**config.mk**
```make
export PLATFORM = asap7
export DESIGN_NAME = load_store_unit
export DESIGN_NICKNAME = d
export VERILOG_FILES = /design/src/rtl/lsu_pkg.sv /design/src/rtl/lsu_misalign_detect.sv /design/src/rtl/load_store_unit.sv
export SDC_FILE = /design/constraint.sdc
export NUM_CORES = 1
export LEC_CHECK = 0
export ABC_AREA = 1
export BUFFER_PORTS_ARGS = -buffer_cell BUFx4_ASAP7_75t_R
export CORE_UTILIZATION = 40
export CORNER = WC
export CTS_CLUSTER_SIZE = 14
export DETAILED_ROUTE_END_ITERATION = 10
export PLACE_DENSITY_LB_ADDON = 0.1
export SYNTH_ARGS = -nofsm -noshare
export SYNTH_HDL_FRONTEND = slang
export SYNTH_SLANG_ARGS = --single-unit
```
**constraint.sdc**
```tcl
# times in ps, capacitances in fF
create_clock -name clock -period 370 [get_ports clock]
set_clock_uncertainty 15 [all_clocks]
set_input_delay 37 -clock clock [delete_from_list [all_inputs] [get_ports clock]]
set_output_delay 37 -clock clock [all_outputs]
set_load 5 [all_outputs]
```
**src/rtl/lsu_pkg.sv**
```systemverilog
// Shared size encoding, FSM state type and per-size byte count for the load/store unit.
package lsu_pkg;

    localparam logic [1:0] LS_BYTE = 2'd0;
    localparam logic [1:0] LS_HALF = 2'd1;
    localparam logic [1:0] LS_WORD = 2'd2;

    typedef enum logic [1:0] {
        IDLE   = 2'd0,
        ACCESS = 2'd1,
        SPLIT  = 2'd2,
        RESP   = 2'd3
    } lsu_state_e;

    function automatic logic [2:0] split_count(input logic [1:0] size);
        case (size)
            LS_BYTE: return 3'd1;
            LS_HALF: return 3'd2;
            default: return 3'd4;
        endcase
    endfunction

endpackage

```
**src/rtl/lsu_misalign_detect.sv**
```systemverilog
// Combinational misalignment flag for a (size, addr[1:0]) pair; bytes never misalign.
module lsu_misalign_detect
    import lsu_pkg::*;
(
    input  logic [1:0] size,
    input  logic [1:0] addr_lo,
    output logic       misaligned
);

    always_comb begin
        case (size)
            LS_BYTE: misaligned = 1'b0;
            LS_HALF: misaligned = addr_lo[0];
            default: misaligned = (addr_lo != 2'b00);
        endcase
    end

endmodule

```
**src/rtl/load_store_unit.sv**
```systemverilog
// Single-outstanding load/store initiator for the data memory (big-endian lanes).
// Build option LSU_UNALIGNED_EN: misaligned accesses are split into byte accesses instead of erroring.
module load_store_unit
    import lsu_pkg::*;
(
    input  logic        clock,
    input  logic        reset_n,
    input  logic        req_valid,
    output logic        req_ready,
    input  logic        req_write,
    input  logic [1:0]  req_size,
    input  logic        req_signed,
    input  logic [31:0] req_addr,
    input  logic [31:0] req_wdata,
    output logic        resp_valid,
    output logic [31:0] resp_rdata,
    output logic        resp_error,
    output logic [31:0] mem_address,
    output logic [31:0] mem_writedata,
    output logic        mem_memread,
    output logic        mem_memwrite,
    output logic [1:0]  mem_lscontrol,
    output logic        mem_sign_extend,
    input  logic [31:0] mem_readdata
);

    lsu_state_e  state_reg, state_next;
    logic        write_reg, write_next;
    logic [1:0]  size_reg, size_next;
    logic        signed_reg, signed_next;
    logic [31:0] addr_reg, addr_next;
    logic [31:0] wdata_reg, wdata_next;
    logic [31:0] rdata_reg, rdata_next;
    logic [1:0]  size_in;
    logic        misaligned;

`ifdef LSU_UNALIGNED_EN
    logic [1:0]  count_reg, count_next;
    logic [23:0] acc_reg, acc_next;
    logic [31:0] split_word;
    logic [2:0]  lanes_left;
    logic [31:0] split_store;
    logic        last_byte;

    assign split_word  = {acc_reg, mem_readdata[7:0]};
    // Store bytes leave most-significant first, so lane i takes byte (N-1-i) of the operand.
    assign lanes_left  = split_count(size_reg) - 3'd1 - {1'b0, count_reg};
    assign split_store = wdata_reg >> {lanes_left, 3'b000};
    assign last_byte   = ({1'b0, count_reg} == (split_count(size_reg) - 3'd1));
`else
    logic        error_reg, error_next;
`endif

    assign size_in = (req_size == 2'd3) ? LS_WORD : req_size;

    lsu_misalign_detect u_misalign (
        .size       (size_in),
        .addr_lo    (req_addr[1:0]),
        .misaligned (misaligned)
    );

    always_comb begin
        state_next      = state_reg;
        write_next      = write_reg;
        size_next       = size_reg;
        signed_next     = signed_reg;
        addr_next       = addr_reg;
        wdata_next      = wdata_reg;
        rdata_next      = rdata_reg;
`ifdef LSU_UNALIGNED_EN
        count_next      = count_reg;
        acc_next        = acc_reg;
`else
        error_next      = error_reg;
`endif
        req_ready       = 1'b0;
        mem_memread     = 1'b0;
        mem_memwrite    = 1'b0;
        mem_address     = addr_reg;
        mem_writedata   = wdata_reg;
        mem_lscontrol   = size_reg;
        mem_sign_extend = signed_reg;

        case (state_reg)
            IDLE: begin
                req_ready = 1'b1;
                if (req_valid) begin
                    write_next  = req_write;
                    size_next   = size_in;
                    signed_next = req_signed;
                    addr_next   = req_addr;
                    wdata_next  = req_wdata;
                    rdata_next  = 32'd0;
`ifdef LSU_UNALIGNED_EN
                    if (misaligned) begin
                        state_next = SPLIT;
                        count_next = 2'd0;
                        acc_next   = 24'd0;
                    end else begin
                        state_next = ACCESS;
                    end
`else
                    error_next = misaligned;
                    state_next = misaligned ? RESP : ACCESS;
`endif
                end
            end
            ACCESS: begin
                mem_memread  = ~write_reg;
                mem_memwrite = write_reg;
                rdata_next   = write_reg ? 32'd0 : mem_readdata;
                state_next   = RESP;
            end
`ifdef LSU_UNALIGNED_EN
            SPLIT: begin
                mem_memread     = ~write_reg;
                mem_memwrite    = write_reg;
                mem_address     = addr_reg + {30'd0, count_reg};
                mem_lscontrol   = LS_BYTE;
                mem_sign_extend = 1'b0;
                mem_writedata   = split_store & 32'h0000_00FF;
                acc_next        = split_word[23:0];
                count_next      = count_reg + 2'd1;
                if (last_byte) begin
                    state_next = RESP;
                    if (write_reg)
                        rdata_next = 32'd0;
                    else if (size_reg == LS_HALF)
                        rdata_next = {{16{signed_reg & split_word[15]}}, split_word[15:0]};
                    else
                        rdata_next = split_word;
                end
            end
`endif
            RESP: begin
                state_next = IDLE;
            end
            default: begin
                state_next = IDLE;
            end
        endcase
    end

    always_ff @(posedge clock) begin
        if (!reset_n) begin
            state_reg  <= IDLE;
            write_reg  <= 1'b0;
            size_reg   <= LS_BYTE;
            signed_reg <= 1'b0;
            addr_reg   <= 32'd0;
            wdata_reg  <= 32'd0;
            rdata_reg  <= 32'd0;
`ifdef LSU_UNALIGNED_EN
            count_reg  <= 2'd0;
            acc_reg    <= 24'd0;
`else
            error_reg  <= 1'b0;
`endif
        end else begin
            state_reg  <= state_next;
            write_reg  <= write_next;
            size_reg   <= size_next;
            signed_reg <= signed_next;
            addr_reg   <= addr_next;
            wdata_reg  <= wdata_next;
            rdata_reg  <= rdata_next;
`ifdef LSU_UNALIGNED_EN
            count_reg  <= count_next;
            acc_reg    <= acc_next;
`else
            error_reg  <= error_next;
`endif
        end
    end

    assign resp_valid = (state_reg == RESP);
    assign resp_rdata = rdata_reg;
`ifdef LSU_UNALIGNED_EN
    assign resp_error = 1'b0;
`else
    assign resp_error = error_reg & resp_valid;
`endif

endmodule

```
==> impl_metrics.tcl, run 1 <==
set metrics [dict create \
    p_sw_uw 230 \
    whs_path_depth 5 \
    cp_max_fo 3 \
    drive_gt1_share_pct 48.0 \
    endpoint_kind "output pin" \
    route.m3.wl_um 814 \
    syn_inst 567 \
    p_int_uw 487 \
    die_height_um 15.4 \
    period_needed_ps 366 \
    area_growth_pct 57.6 \
    post-route-period-util_pct 98.8 \
    cellPowerDensity_mw_per_mm2 6300 \
    p_seq_share_pct 40.9 \
    crit_chain "BUFx3 -> INVx5 -> NAND2x2 -> NOR2x1 -> BUFx6f" \
    holdCritStartpoint "req_size[1]" \
    min_to "mem_lscontrol[0]" \
    r2r_start "state_reg[0]" \
    hold_slack_ps 6.41 \
    portBuffers 206 \
    yosysTopAreaCell "DFFHQNx1" \
    critPathBufInv 3 \
    slowest_stage "DFFHQNx1" \
    drt_iter0_markers 66 \
    clk_path_buf_depth 2 \
    setup_viol 0 \
    synthFlopType "DFFHQNx1" \
    grt_pass1_wl_mm 2.81 \
    synth_most_common_cell "NOR2x1" \
    placementRows 49 \
    dp_hpwl_mm 1.24 \
    cap_violations 0 \
    hold_viol_final 0 \
    start_util_pct 40.8 \
    hold_path.class "in -> reg" \
    drc 0 \
    seq_area_frac_synth_pct 41.5 \
    ys_ff_latch 103 \
    fillers 885 \
    max_stage_delay_ps 95 \
    power_uw 718 \
    tightest_slew_ps 142 \
    syn_area_um2 72.3 \
    htreeDepth 3 \
    antenna_cells 0 \
    cp.arrival_ps 314 \
    reg2reg_depth 7 \
    clkPwrFrac_pct 23.3 \
    tritoncts "done" \
    die_area_um2 239 \
    drv_slew 0 \
    vias_per_cell 5.52 \
    gr-total-overflow 0 \
    globalplace.congestion 0.553 \
    grt_pass1_vias 6186 \
    syn_area_per_cell_um2 0.128 \
    vias 5998 \
    routed_wl_mm 1.72 \
    cp.required_ps 318 \
    rsz0062_at_grt "true" \
    grt_max_degree 28 \
    io_pins 207 \
    yosys-top-cells-count "NOR2x1 (141), INVx1 (106), DFFHQNx1 (103)" \
    reg2reg_slack_ps 8 \
    nNetsFinal 1088 \
    synthArstFlopShare_pct 0 \
    die_width_um 15.4 \
    grt.total_usage_pct 8.93 \
    fmax_ghz 2.74 \
    swShare_pct 32.0 \
    cp_top_family "flip-flops" \
    clk_pin_slew_ps 41 \
    synth_top_area_share_pct 41.5 \
    core-area_um2 177 \
    cts_sinks 103 \
    synth_nets 670 \
    root_buffer "BUFx4" \
    m2_length_um 644 \
    ant_nets 0 \
    p_leak_uw 1.49 \
    regToRegEndpoint "mem_writedata[5]" \
    ir_drop_mv 2.49 \
    start_kind "flop" \
    status "completed" \
    yosysWarnings 1 \
    clock_latency_ps 95 \
    cts_buffers 9 \
    slew-limit-headroom_pct 55.7 \
    routedWlPerCell_um 1.59 \
    yosys.cell_types.count 19 \
    top_layer "M5" \
    wl_m4_um 146 \
    combPwrFrac_pct 35.8 \
    drt_first_pass_iters 4 \
    crit_type "reg -> out" \
    synth_area_leaders "DFFHQNx1 (42%), NOR2x1 (17%), OAI21x1 (11%), NAND3x1 (7.1%), INVx1 (6.4%)" \
]
## power by group through the flow
stage	clock network [µW]	registers, µW	logic, µW
2_1_floorplan	0	304	149
3_3_place_gp	0	305	219
3_5_place_dp	0	305	220
4_1_cts	170	294	249
5_1_grt	178	295	268
6_report	168	294	257
## worst max path at each step
stage               cells past startpoint    startpoint  slack, ps              end
global placement                        5  state_reg[0]         21    resp_rdata[3]
global route                            5  state_reg[0]        -15      mem_memread
finish                                  5  state_reg[0]          4      mem_memread
detailed placement                      5  state_reg[1]         16  mem_address[31]
CTS                                     5  state_reg[0]        0.2     mem_memwrite
floorplan                               6  state_reg[0]         38   resp_rdata[10]
## per-layer routing
metal	vias to the layer above	track usage [%]
M2	3050	18.1
M4	126	3.95
M6	0	0
M1	2531	-
M3	291	17.7
M7	-	0
M5	0	3.95
## area by class of cell
type	count	area (µm²)	share of cell area, %
clock buffers	13	1.98	1.74
multi-input cells	320	34.2	30.0
inverters	107	4.77	4.18
repair buffers	444	40.1	35.2
well taps	98	2.86	2.51
clock inverters	1	0.0729	0.0640
flip-flops and latches	103	30.0	26.4
## cells by family (layout without fill, tap and decap cells)
logic type | count (synthesis) | count (layout) | synth area share, %
AO/OA/AOI/OAI | 105 | 105 | 16.9
buffers and inverters | 144 | 565 | 11.5
flip-flops | 103 | 103 | 41.5
AND/OR/NAND/NOR | 215 | 215 | 30.1
## worst reg2reg max path, stage by stage (launching register included)
cell and delay (ps):
DFFHQNx1 95, BUFx3 39, INVx5 13, BUFx6f 28, NOR2x2 47, BUFx6f 61, NOR2x1 27, NOR2x1 18
## cells in the final DEF, fill, tap and decap left out, types with 2 or more instances in the layout
master    Yosys  layout
BUFx6f        6      13
NAND3x1      32      32
NOR2x1      141     140
BUFx12f       1       2
BUFx24        0       2
BUFx3        10       7
DFFHQNx1    103     102
BUFx5         1       2
INVx3         0       2
BUFx2        18     214
OAI21x1      69      69
NAND2x2       5       6
NOR2x2        2       3
BUFx4f        1       5
NAND2x1      31      30
INVx1       106     105
AOI21x1      36      36
BUFx4         0     211
## timing repair
item,in CTS,in global routing
gates cloned,0,1
hold buffers,176,25
endpoints found under the hold margin,103,15
endpoints found under the setup margin,5,68
pin swaps,1,3
gates resized for setup,15,12
setup buffers,6,8
## stage by stage
step	util [%]	instances	worst slack, ps	area (µm²)	TNS [ps]
finish	64.3	1086	4.44	114	0
global route	64.3	1086	-15.0	114	-148
CTS	62.6	1052	0.188	111	0
detailed placement	53.7	856	15.9	95.1	0
global placement	53.7	856	20.8	95.1	0
floorplan	-	567	38.0	72.3	0
No activity file was read; power rests on OpenSTA's default activity.
==> inputs of run 2 (changes only) <==
Settings changed: CORE_UTILIZATION 40 to 30, REMOVE_ABC_BUFFERS from default to 1, SLEW_MARGIN from default to 10.
==> run 2 against run 1 <==
  * Register-to-register slack better by 5 ps
  * Die area grew 29%
  * Sequential power hardly changed
  * Power fell by 0.27%
  * Count of clock-buffer cells in the layout did not move
  * Non-clock buffer count up 7
==> impl_metrics.tcl, run 2 (same netlist as run 1, synthesis figures left out) <==
set metrics [dict create \
    cellPowerDensity_mw_per_mm2 6230 \
    antenna_cells 0 \
    hold_path.class "in -> reg" \
    min_to "mem_lscontrol[0]" \
    htreeDepth 3 \
    portBuffers 206 \
    final_common_cell "BUFx2" \
    fmax_ghz 2.75 \
    slowest_stage "DFFHQNx1" \
    drt_first_pass_iters 3 \
    io_pins 207 \
    cp.required_ps 318 \
    area_growth_pct 59.0 \
    grt_pass1_wl_mm 2.86 \
    drt_iter0_markers 48 \
    setup_viol 0 \
    die_width_um 17.5 \
    crit_start "state_reg[0]" \
    reg2reg_depth 7 \
    tightest_slew_ps 169 \
    clk_path_buf_depth 2 \
    hold_viol_final 0 \
    place_area_um2 95.4 \
    drv_slew 0 \
    vias 5985 \
    route.m3.wl_um 907 \
    clock_latency_ps 96 \
    placementRows 57 \
    crit_chain "BUFx3 -> INVx5 -> NAND2x2 -> NOR2x1 -> BUFx6f" \
    status "completed" \
    grt.total_usage_pct 7.31 \
    globalplace.congestion 0.527 \
    nNetsFinal 1095 \
    holdCritStartpoint "reset_n" \
    cap_violations 0 \
    grt_pass1_vias 6240 \
    regToRegEndpoint "resp_rdata[10]" \
    fillers 1281 \
    cts_sinks 103 \
    final_cells 1110 \
    r2r_start "state_reg[0]" \
    reg2reg_slack_ps 12 \
    core-area_um2 239 \
    slew-limit-headroom_pct 47.1 \
    routedWlPerCell_um 1.64 \
    tritoncts "done" \
    gr-total-overflow 0 \
    cts_buffers 9 \
    ir_drop_mv 2.61 \
    critPathBufInv 3 \
    cp.arrival_ps 312 \
    start_kind "flop" \
    start_util_pct 30.3 \
    crit_type "reg -> out" \
    period_needed_ps 364 \
    max_stage_delay_ps 89 \
    post-route-period-util_pct 98.3 \
    endpoint_kind "output pin" \
    ant_nets 0 \
    whs_path_depth 4 \
    rsz0062_at_grt "true" \
    m2_length_um 676 \
    stdcell_area_um2 115 \
    final_cell_mix "BUFx2 (222), BUFx4 (211), NOR2x1 (139)" \
    clk_pin_slew_ps 44 \
    vias_per_cell 5.39 \
    die_area_um2 307 \
    cp_max_fo 3 \
    dp_hpwl_mm 1.32 \
    grt_max_degree 33 \
    routed_wl_mm 1.82 \
    drive_gt1_share_pct 48.5 \
    placed_cells 871 \
    die_height_um 17.5 \
    drc 0 \
    root_buffer "BUFx4" \
    p_leak_uw 1.50 \
    wl_m4_um 122 \
    cp_top_family "flip-flops" \
]
-- run 2: worst max path at each step --
stage                              endpoint  slack, ps  depth (start not counted)
after floorplan                state_reg[1]       -175                          5
after global placement    mem_writedata[27]         17                          5
after detailed placement    mem_address[11]         13                          5
after CTS                        resp_error        0.9                          4
after global routing            mem_memread        -14                          5
final                          mem_memwrite          6                          5
-- run 2: final cells by class --
type                    count  area (µm²)  share of cell area, %
inverters                 107        4.77                   4.14
repair buffers            451        40.6                   35.3
multi-input cells         320        34.3                   29.8
flip-flops and latches    103        30.0                   26.1
clock inverters             2       0.219                  0.190
clock buffers              13        1.79                   1.56
well taps                 114        3.32                   2.89
-- run 2: power breakdown --
group	total (µW)	internal, µW	switching [µW]
Combinational	259	117	141
Clock	164	75.3	88.5
Sequential	293	287	5.76
-- run 2: stage by stage --
stage	utilization (%)	hold slack [ps]	power [µW]	worst slack [ps]	setup TNS [ps]
2_1_floorplan	-	22.9	445	-175	-16460
3_3_place_gp	40.0	72.7	525	17.0	0
3_5_place_dp	40.0	73.4	526	12.6	0
4_1_cts	46.8	-31.3	714	0.883	0
5_1_grt	48.2	7.20	740	-13.7	-41.6
6_report	48.2	11.0	716	6.36	0
-- run 2: layer usage --
metal,part of all wire (%),GRT usage (%)
M7,0,0
M6,0,0
M5,6.4,3.07
M4,6.7,2.53
M3,50,15.9
M2,37,13.9
-- run 2: worst reg2reg max path: stages, from the launching register on --
cell and delay [ps]:
DFFHQNx1 89, BUFx3 42, BUFx6f 29, BUFx2 31, NOR2x2 30, BUFx4 58, NAND3x1 21, AOI21x1 22
-- run 2: timing repair --
action | in CTS | in global routing
pin swaps | 0 | 1
hold endpoints to repair | 103 | 26
hold buffers | 180 | 31
gates cloned | 0 | 2
resized for setup | 14 | 14
setup buffers | 8 | 3
setup endpoints to repair | 5 | 84
==> inputs of run 3 (changes only) <==
Settings changed: PLACE_DENSITY from default to 0.59, PLACE_DENSITY_LB_ADDON 0.1 to default.
==> run 3 against run 2 <==
  * The run now ends with negative setup slack unresolved
  * Non-clock buffer count down 8
  * Power up 2.0%
  * Critical path type unchanged
  * Register-to-register slack worse by 11 ps
  * Sequential power about the same
  * Critical path depth down 1
  * Count of clock-buffer cells in the layout up 1
  * Clock power up 9%
  * First-iteration DRC count down 4.2%
  * Combinational power about the same
  * Maximum frequency down 2.5%
  * Via count down 0.30%
  * Worst hold slack worse by 3.4 ps
  * Critical endpoint is now resp_error
==> impl_metrics.tcl, run 3 (same netlist as run 1, synthesis figures left out) <==
set metrics [dict create \
    globalplace.congestion 0.547 \
    clock_latency_ps 95 \
    final_common_cell "BUFx2" \
    cp.required_ps 318 \
    fin_util_pct 48.2 \
    ant_nets 0 \
    drive_gt1_share_pct 48.2 \
    rsz0062_at_grt "true" \
    gr-total-overflow 0 \
    cp_max_fo 3 \
    antenna_cells 0 \
    start_kind "flop" \
    fmax_ghz 2.68 \
    routed_wl_mm 1.80 \
    start_util_pct 30.3 \
    p_leak_uw 1.50 \
    min_to "mem_lscontrol[0]" \
    reg2reg_depth 8 \
    vias_per_cell 5.41 \
    post-route-period-util_pct 101 \
    cp_top_family "flip-flops" \
    htreeDepth 3 \
    routedWlPerCell_um 1.63 \
    clk_path_buf_depth 2 \
    cap_violations 0 \
    cp.arrival_ps 321 \
    multi_input_comb_area_um2 34.2 \
    slowest_stage "DFFHQNx2" \
    hold_viol_final 0 \
    drt_first_pass_iters 3 \
    nNetsFinal 1087 \
    period_needed_ps 373 \
    grt_max_degree 37 \
    seq_area_um2 30.1 \
    tritoncts "done" \
    hold_path.class "in -> reg" \
    drt_iter0_markers 46 \
    ir_drop_mv 2.05 \
    place_ws_ps 17.5 \
    holdCritStartpoint "req_size[1]" \
    whs_path_depth 5 \
    dp_hpwl_mm 1.28 \
    die_width_um 17.5 \
    regToRegEndpoint "mem_writedata[22]" \
    violations "negative setup slack" \
    fillers 1183 \
    vias 5967 \
    hold_slack_ps 7.54 \
    r2r_start "state_reg[0]" \
    status "finished, violations left" \
    final_cell_mix "BUFx2 (212), BUFx4 (210), NOR2x1 (139)" \
    drv_slew 0 \
    drc 0 \
    portBuffers 206 \
    max_stage_delay_ps 112 \
    die_area_um2 307 \
    endpoint_kind "output pin" \
    critPathBufInv 2 \
    cts_sinks 103 \
    slew-limit-headroom_pct 49.9 \
    root_buffer "BUFx4" \
    crit_chain "BUFx6f -> NOR2x2 -> AND2x2 -> BUFx6f" \
    cp_common_cell "BUFx6f" \
    placed_cells 872 \
    tightest_slew_ps 160 \
    grt.total_usage_pct 7.12 \
    setup_viol 3 \
    final_cells 1103 \
    area_growth_pct 59.0 \
    placementRows 57 \
    cellPowerDensity_mw_per_mm2 6350 \
    crit_type "reg -> out" \
    cts_buffers 9 \
    grt_pass1_wl_mm 2.82 \
    grt_pass1_vias 5901 \
    setup_slack_ps -2.87 \
    reg2reg_slack_ps 2 \
    core-area_um2 239 \
    clk_pin_slew_ps 44 \
    die_height_um 17.5 \
    io_pins 207 \
]
[run 3: per-stage QoR]
step / setup TNS [ps] / total power, µW / cell area (µm²)
after floorplan: -16460 / 445 / 68.8
after global placement: 0 / 526 / 95.5
after detailed placement: 0 / 526 / 95.5
after CTS: -21.5 / 727 / 112
after global routing: -271 / 755 / 115
final: -6.70 / 731 / 115
[run 3: worst max-delay path by stage]
stage | from | to | slack, ps | cells after the start
after floorplan | state_reg[0] | state_reg[1] | -175 | 5
final | state_reg[0] | resp_error | -3 | 4
after global placement | state_reg[1] | mem_writedata[10] | 19 | 5
after CTS | state_reg[0] | resp_error | -12 | 4
after global routing | state_reg[0] | mem_memread | -18 | 5
after detailed placement | state_reg[1] | mem_writedata[0] | 18 | 5
[run 3: tightest hold or removal path: cells and delay by family]
kind / cells / cell delay (ps)
AOI/OAI and AO/OA: 1 / 14
buffers and inverters: 2 / 55
and+or+nand+nor: 2 / 37
[run 3: per-layer routing]
metal	track usage [%]	part of all wire (%)	wire [µm]
M4	2.17	6.8	122
M5	2.96	6.5	117
M7	0	0	0
M6	0	0	0
M2	14.4	37	660
M3	15.1	50	898
[run 3: cell type report]
class,instances,area share (%)
clock buffers,14,1.83
clock inverters,2,0.152
inverters,107,4.16
multi-input cells,320,29.8
flip-flops and latches,103,26.1
well taps,114,2.89
repair buffers,443,35.1
[run 3: what timing repair did]
action	4_1_cts	5_1_grt
gates cloned	0	1
pin swaps	2	2
setup buffers	6	3
resized for setup	14	25
hold buffers	180	25
endpoints found under the hold margin	102	21
setup endpoints to repair	5	53
[run 3: where the power goes]
| part | switching (µW) | total, µW | internal [µW] |
|---|---|---|---|
| Clock | 89.3 | 178 | 88.9 |
| Combinational | 140 | 259 | 117 |
| Sequential | 5.90 | 294 | 288 |
| Total | 236 | 731 | 493 |
